## config.mk

```make
export PLATFORM = ihp-sg13g2
export DESIGN_NAME = irq_dispatch
export DESIGN_NICKNAME = d
export VERILOG_FILES = /design/src/rtl/irq_dispatch.sv
export SDC_FILE = /design/constraint.sdc
export NUM_CORES = 1
export LEC_CHECK = 0
export BUFFER_PORTS_ARGS = -buffer_cell sg13g2_buf_2
export CAP_MARGIN = 15
export CORE_MARGIN = 30
export CORE_UTILIZATION = 57
export DETAILED_ROUTE_END_ITERATION = 12
export PLACE_DENSITY = 0.95
export SLEW_MARGIN = 20
export SYNTH_ARGS = -nofsm -noshare
export SYNTH_HDL_FRONTEND = slang
export SYNTH_SLANG_ARGS = --single-unit
```

## constraint.sdc

```tcl
create_clock -name CLK -period 2.54 [get_ports CLK]
set_input_delay 0.254 -clock CLK [delete_from_list [all_inputs] [get_ports CLK]]
set_output_delay 0.254 -clock CLK [all_outputs]
set_load 0.01 [all_outputs]
```

## src/rtl/irq_dispatch.sv

```systemverilog
// SM83 interrupt flag/enable unit: IF/IE/IME storage, delayed EI, and the
// 5 M-cycle dispatch sequencer that drives PC push strobes and vector bits.
module irq_dispatch #(
   parameter int NIRQ = 5
) (
   input  logic            CLK,
   input  logic            nRES,
   input  logic            mstep,
   input  logic [NIRQ-1:0] irq,
   input  logic            reg_wr,
   input  logic            reg_rd,
   input  logic            reg_sel,
   input  logic [7:0]      DL_in,
   output logic [7:0]      DL_out,
   input  logic            ei,
   input  logic            di,
   input  logic            reti,
   input  logic            fetch,
   input  logic            int_ack,
   output logic            int_req,
   output logic            halt_wake,
   output logic            ime,
   output logic            dsp_busy,
   output logic            push_h,
   output logic            push_l,
   output logic            load_vec,
   output logic [7:3]      bro,
   output logic [2:0]      dbg_state
);

   // Handshake: int_req is offered only in IDLE; a step with mstep & int_ack & int_req commits the dispatch.
   typedef enum logic [2:0] {
      S_IDLE   = 3'd0,
      S_WAIT1  = 3'd1,
      S_WAIT2  = 3'd2,
      S_PUSH_H = 3'd3,
      S_PUSH_L = 3'd4,
      S_JUMP   = 3'd5
   } state_t;

   state_t          state_q;
   logic [NIRQ-1:0] if_q, if_d, clr;
   logic [7:0]      ie_q;
   logic            ime_q, ime_d;
   logic            ei_pend_q, ei_pend_d;
   logic            ei_cnt_q, ei_cnt_d;
   logic [2:0]      vsel_q, vsel_d;
   logic            vvalid_q;
   logic            push_h_q, push_l_q, load_vec_q, busy_q;
   logic [NIRQ-1:0] pend;
   logic            ack_take;

   assign pend      = if_q & ie_q[NIRQ-1:0];
   assign halt_wake = |pend;
   assign int_req   = ime_q & (|pend) & (state_q == S_IDLE) & ~ei_pend_q;
   assign ack_take  = mstep & int_ack & int_req;
   assign ime       = ime_q;
   assign push_h    = push_h_q;
   assign push_l    = push_l_q;
   assign load_vec  = load_vec_q;
   assign dsp_busy  = busy_q;
   assign bro       = (load_vec_q && vvalid_q) ? {2'b01, vsel_q} : 5'b00000;
   assign dbg_state = state_q;

   always_comb begin
      DL_out = 8'h00;
      if (reg_rd) DL_out = reg_sel ? ie_q : {{(8-NIRQ){1'b1}}, if_q};
   end

   // Lowest index wins; evaluated against live IF/IE so late IE writes cancel.
   always_comb begin
      vsel_d = 3'd0;
      for (int i = NIRQ - 1; i >= 0; i--) begin
         if (pend[i]) vsel_d = 3'(i);
      end
   end

   always_comb begin
      clr = '0;
      if (state_q == S_JUMP && mstep && vvalid_q) clr[vsel_q] = 1'b1;
      if_d = if_q & ~clr;
      if (reg_wr && !reg_sel) if_d = DL_in[NIRQ-1:0];
      if_d = if_d | irq;
   end

   // ei arms a two-fetch countdown: the fetch ending EI, then the one ending the next instruction.
   always_comb begin
      ime_d     = ime_q;
      ei_pend_d = ei_pend_q;
      ei_cnt_d  = ei_cnt_q;
      if (mstep) begin
         if (ei) begin
            ei_pend_d = 1'b1;
            ei_cnt_d  = 1'b0;
         end else if (fetch && ei_pend_q) begin
            if (ei_cnt_q) begin
               ime_d     = 1'b1;
               ei_pend_d = 1'b0;
               ei_cnt_d  = 1'b0;
            end else begin
               ei_cnt_d = 1'b1;
            end
         end
         if (reti) ime_d = 1'b1;
         if (ack_take) ime_d = 1'b0;
         if (di) begin
            ime_d     = 1'b0;
            ei_pend_d = 1'b0;
            ei_cnt_d  = 1'b0;
         end
      end
   end

   always_ff @(posedge CLK) begin
      if (!nRES) begin
         if_q      <= '0;
         ie_q      <= 8'h00;
         ime_q     <= 1'b0;
         ei_pend_q <= 1'b0;
         ei_cnt_q  <= 1'b0;
      end else begin
         if_q      <= if_d;
         ime_q     <= ime_d;
         ei_pend_q <= ei_pend_d;
         ei_cnt_q  <= ei_cnt_d;
         if (reg_wr && reg_sel) ie_q <= DL_in;
      end
   end

   always_ff @(posedge CLK) begin
      if (!nRES) begin
         state_q    <= S_IDLE;
         vsel_q     <= 3'd0;
         vvalid_q   <= 1'b0;
         push_h_q   <= 1'b0;
         push_l_q   <= 1'b0;
         load_vec_q <= 1'b0;
         busy_q     <= 1'b0;
      end else if (mstep) begin
         case (state_q)
            S_IDLE: begin
               if (ack_take) begin
                  state_q <= S_WAIT1;
                  busy_q  <= 1'b1;
               end
            end
            S_WAIT1: state_q <= S_WAIT2;
            S_WAIT2: begin
               state_q  <= S_PUSH_H;
               push_h_q <= 1'b1;
            end
            S_PUSH_H: begin
               state_q  <= S_PUSH_L;
               push_h_q <= 1'b0;
               push_l_q <= 1'b1;
               vsel_q   <= vsel_d;
               vvalid_q <= |pend;
            end
            S_PUSH_L: begin
               state_q    <= S_JUMP;
               push_l_q   <= 1'b0;
               load_vec_q <= 1'b1;
            end
            S_JUMP: begin
               state_q    <= S_IDLE;
               load_vec_q <= 1'b0;
               busy_q     <= 1'b0;
            end
            default: begin
               state_q    <= S_IDLE;
               push_h_q   <= 1'b0;
               push_l_q   <= 1'b0;
               load_vec_q <= 1'b0;
               busy_q     <= 1'b0;
            end
         endcase
      end
   end

endmodule

```

==> reports/results.tsv, run 1 <==
metric	value	unit
status	finished, final reports clean	
number of violations of the max-capacitance limit	0	
maximum number of pins on one net before global-route repair	9	
synthesized cell area	2830	um2
count of endpoints failing setup in the final report	0	
half-perimeter wire length of the detailed placement result	5220	um
total CTS buffers	5	
number of nets at the end of the flow	291	
most instantiated library cell after synthesis	a21oi_1	
overall fraction of global-route tracks in use	4.86	%
number of max-fanout violations in the final report	0	
antenna violations before repair	0	
Worst slew margin	91.3	%
remaining antenna violation count	0	
critical path data arrival time	1.03	ns
count of antenna diodes in the layout	0	
Row Count	18	
TritonCTS Sinks	27	
DR iter-0 viols	85	
clock tree from TritonCTS	built	
number of buffers on the longest clock path	2	
ratio of cells with drive above 1 in the final layout	19.5	%
fraction of the yosys area taken by sequential cells	46.7	%
Tightest Pin Transition	0.217	ns
post-route clock skew	0.00543	ns
Fillers	247	
Power Density	238	nW/um2
num ports	47	
number of storage elements in the synthesis netlist	27	
Leakage	96.3	nW
Crit Path Max Fanout	5	
wire length after detailed routing	6160	um
required arrival time at the worst endpoint	2.29	ns
hold-fix buffer count after cts	0	
routed vias/inst	5.61	
Peak Freq	780	MHz
area of the core	4770	um2
remaining global-route overflow	0	
Worst Setup End Kind	output pin	
element type at the critical path start	register	
input/output buffers	45	
largest area contributor in the netlist	dfrbpq_1	
# H-tree levels	2	
Root Buffer Master	buf_4	
period utilisation layout	50.5	%
chip height	130	um
Starting Density	59.4	%
VDD IR-drop max	0.00228	V
Final Hold Violating Endpoints	0	
Commonest cells post-synth	30 x a21oi_1, 27 x dfrbpq_1, 17 x nand2_1, 17 x nand3_1, 16 x and2_1	
die area	17000	um2
synthesized netlist cell count	186	
die width	130	um
PnR Total Power	0.826	mW
number of cells in the finished layout apart from fillers	266	
Syn. warnings	1	
number of slew-limit violations in the final report	0	
Taps Inserted	0	
weighted congestion reported at the end of routability-driven placement	0.525	
number of iterations in the first detailed-routing pass	4	
number of distinct library cells after synthesis	25	
setup repair after global routing missed its margin	no	
min cycle time layout	1.28	ns
Post-CTS Resized	0	
area share of the largest cell type after synthesis	46.7	%
DRC violation count after routing	0	
worst setup path class	register to output pin	
worst hold path class	input port to register	
growth of design area from synthesis to finish	22.5	%
CTS clock-pin slew for the worst setup and hold paths	0.05	ns
placed insts	260	
Wirelength per Cell	23.1	um
via count	1492	
post-synthesis area per instance	15.2	um2
global-route wire length before repair	9560	um
Setup TNS	0	ns
number of setup buffers added after CTS	0	
Main synth FF type	dfrbpq_1	
later-pin clock latency in the skew report	0.19	ns
largest cells by area after synthesis	dfrbpq_1 47%, a21oi_1 9.6%, nand3_1 5.4%	
number of global-route vias before repair	1511	
==> critical path: stages, from the launching register on <==
cell and delay [ns]:
dfrbpq_1 0.22, a22oi_1 0.16, nand3_1 0.25, and2_1 0.12, buf_2 0.08
==> power breakdown <==
part	internal (mW)	switching, mW
combinational	0.0319	0.0402
clock	0.0740	0.0848
sequential	0.587	0.00793
==> cell type report <==
cell class,count,area (um2),area share [%]
sequential,27,1320,38.1
clock inverter,1,5.44,0.157
timing repair buffer,56,488,14.1
multi-input combinational,142,1340,38.6
clock buffer,5,72.6,2.09
tie,28,203,5.85
inverter,7,38.1,1.10
==> stage by stage <==
step / setup slack [ns] / hold WS (ns) / cell area [um2] / utilization, %
after floorplan: 1.58 / 0.276 / 3020 / -
after global routing: 1.17 / 0.240 / 3470 / 72.8
final: 1.26 / 0.240 / 3470 / 72.8
after global placement: 1.35 / 0.286 / 3390 / 71.2
after CTS: 1.24 / 0.235 / 3470 / 72.8
after detailed placement: 1.32 / 0.302 / 3390 / 71.2
==> worst paths after layout <==
kind                startpoint  cells after the start  slack, ns        end
setup / recovery       if_q[0]                      4       1.26    int_req
hold / removal        DL_in[1]                      3       0.24    ie_q[1]
setup reg to reg  dbg_state[0]                      5       1.42  vsel_q[2]
hold reg to reg        ie_q[5]                      2       0.31    ie_q[5]
==> routing by layer <==
layer   track usage (%)  routed length (um)
Metal3             6.83                2360
Metal2             13.4                3630
Metal5                0                   0
Metal4                0                 163
==> placed cells by master, fill, tap and decap left out <==
cell / n
buf_2: 45
a21oi_1: 30
dfrbpq_1: 27
tiehi: 27
nand2_1: 17
nand3_1: 17
and2_1: 16
nor2_1: 12
o21ai_1: 12
buf_1: 11
inv_1: 8
mux2_1: 6
nand2b_1: 6
nand4_1: 6
a22oi_1: 5
buf_4: 5
nor2b_1: 4
and3_1: 3
a21o_1: 3
nor3_1: 2
nor2b_2: 1
nor2_2: 1
nand3b_1: 1
tielo: 1
==> cell families after synthesis <==
logic type	synth area share (%)
AOI/OAI and AO/OA	16.7
buffers and inverters	5.45
DFF	46.7
muxes	3.84
other	0.513
and+or+nand+nor	26.8
==> state kept, by name (all words and copies together) (netlist names) <==
signal and count:
ime 1, dsp_busy 1, ei_pend_q 1, push_l 1, push_h 1, if_q 5, dbg_state 3, vvalid_q 1
ie_q 8, ei_cnt_q 1, vsel_q 3, load_vec 1
Power figures use the tool's default switching activity.
==> run 2, diff against run 1 <==
--- a/config.mk
+++ b/config.mk
@@ -8,9 +8,9 @@
 export BUFFER_PORTS_ARGS = -buffer_cell sg13g2_buf_2
 export CAP_MARGIN = 15
 export CORE_MARGIN = 30
-export CORE_UTILIZATION = 57
+export CORE_UTILIZATION = 48
 export DETAILED_ROUTE_END_ITERATION = 12
-export PLACE_DENSITY = 0.95
+export PLACE_DENSITY = 0.87
 export SLEW_MARGIN = 20
 export SYNTH_ARGS = -nofsm -noshare
 export SYNTH_HDL_FRONTEND = slang
==> constraint.sdc (replaced) <==
create_clock -name CLK -period 1.1 [get_ports CLK]
set_input_delay 0.11 -clock CLK [delete_from_list [all_inputs] [get_ports CLK]]
set_output_delay 0.11 -clock CLK [all_outputs]
set_load 0.01 [all_outputs]
==> reports/results.tsv, run 2 (synthesized netlist as in run 1, its figures left out) <==
metric	value	unit
die area	18700	um2
Worst slew margin	91.3	%
wire length after detailed routing	6190	um
chip height	137	um
routed vias/inst	5.61	
total non-filler cell area in the finished layout	3510	um2
number of cells in the finished layout apart from fillers	269	
Setup TNS	0	ns
min cycle time layout	1.03	ns
register area	1320	um2
post-route clock skew	0.00279	ns
number of global-route vias before repair	1491	
smallest hold slack	0.0936	ns
number of buffers on the longest clock path	2	
global-route wire length before repair	9400	um
half-perimeter wire length of the detailed placement result	5160	um
Power Density	547	nW/um2
remaining antenna violation count	0	
weighted congestion reported at the end of routability-driven placement	0.526	
number of violations of the max-capacitance limit	0	
Biggest register	ie_q	
commonest cells after routing, fill and taps aside	47 x buf_2, 30 x a21oi_1, 27 x tiehi	
number of nets at the end of the flow	294	
CTS clock-pin slew for the worst setup and hold paths	0.05	ns
die width	137	um
total CTS buffers	5	
biggest registers after layout	ie_q x8, if_q x5	
growth of design area from synthesis to finish	23.8	%
critical path data arrival time	0.92	ns
hold-fix buffer count after cts	0	
# H-tree levels	2	
setup repair after global routing missed its margin	no	
Taps Inserted	0	
number of flip-flops in the largest register	8	
number of max-fanout violations in the final report	0	
remaining global-route overflow	0	
maximum number of pins on one net before global-route repair	9	
Leakage	153	nW
placed insts	261	
status	finished, final reports clean	
overall fraction of global-route tracks in use	4.37	%
TritonCTS Sinks	27	
clock tree from TritonCTS	built	
Row Count	20	
length in cells of the worst reg-to-reg path	5	
Worst Setup End Kind	output pin	
element type at the critical path start	register	
number of iterations in the first detailed-routing pass	4	
number of slew-limit violations in the final report	0	
Starting Density	49.1	%
Crit Path Max Fanout	5	
worst hold path class	input port to register	
via count	1508	
DR iter-0 viols	80	
Wirelength per Cell	23.0	um
Final Util	60.8	%
period utilisation layout	94.0	%
amount of wire on Metal4 after detailed routing	180	um
count of endpoints failing setup in the final report	0	
area of the core	5770	um2
Tightest Pin Transition	0.218	ns
input/output buffers	45	
DRC violation count after routing	0	
Metal3 WL	2390	um
Root Buffer Master	buf_4	
count of antenna diodes in the layout	0	
cell area reported after detailed placement	3400	um2
later-pin clock latency in the skew report	0.19	ns
worst setup path class	register to output pin	
ratio of cells with drive above 1 in the final layout	20.8	%
Metal2 Wirelength	3620	um
Peak Freq	968	MHz
num ports	47	
VDD IR-drop max	0.00674	V
leading cell type in the layout, fill and taps excluded	buf_2	
Final Hold Violating Endpoints	0	
antenna violations before repair	0	
required arrival time at the worst endpoint	0.99	ns
area of combinational cells with multiple inputs	1340	um2
Fillers	339	
Hold Path Depth	3	
run 2: stage by stage:
step / power, mW / worst slack (ns)
after detailed placement: 1.55 / 0.133
after global placement: 1.55 / 0.125
final: 1.92 / 0.0664
after global routing: 1.98 / 0.00293
after CTS: 1.93 / 0.0184
after floorplan: 1.48 / 0.144
run 2: path summary, 6_finish.rpt:
check,from,to,slack (ns)
worst max register to register,dbg_state[0],dbg_state[0],0.14
worst min-delay path,DL_in[5],ie_q[5],0.09
worst max-delay path,if_q[2],int_req,0.07
worst min register to register,ie_q[5],ie_q[5],0.31
run 2: critical path: stages, from the launching register on:
cell and delay (ns):
dfrbpq_1 0.22, a22oi_1 0.15, nand3_1 0.11, buf_4 0.11, and2_1 0.07, buf_2 0.08
run 2: where the power goes:
part	internal, mW	switching (mW)	total, mW
registers	1.36	0.0174	1.37
clock network	0.171	0.203	0.375
logic	0.0774	0.0914	0.169
run 2: timing repair:
action | 4_1_cts | 5_1_grt
pin swaps | 1 | 1
gates resized for setup | 0 | 2
setup endpoints to repair | 1 | 1
setup buffers | 1 | 1
hold endpoints to repair | 0 | 0
run 2: area by class of cell:
cell class	count	share of cell area (%)
clock buffers	5	2.07
clock inverters	1	0.155
inverters	7	1.09
multi-input cells	142	38.3
flip-flops and latches	27	37.8
tie cells	28	5.80
repair buffers	59	14.9
run 2: per-layer routing:
metal | global-route usage (%) | vias to the layer above | share of wire [%]
Metal5 | 0 | - | 0
Metal1 | - | 804 | -
Metal4 | 0 | 0 | 2.9
Metal3 | 6.12 | 28 | 39
Metal2 | 12.1 | 676 | 58
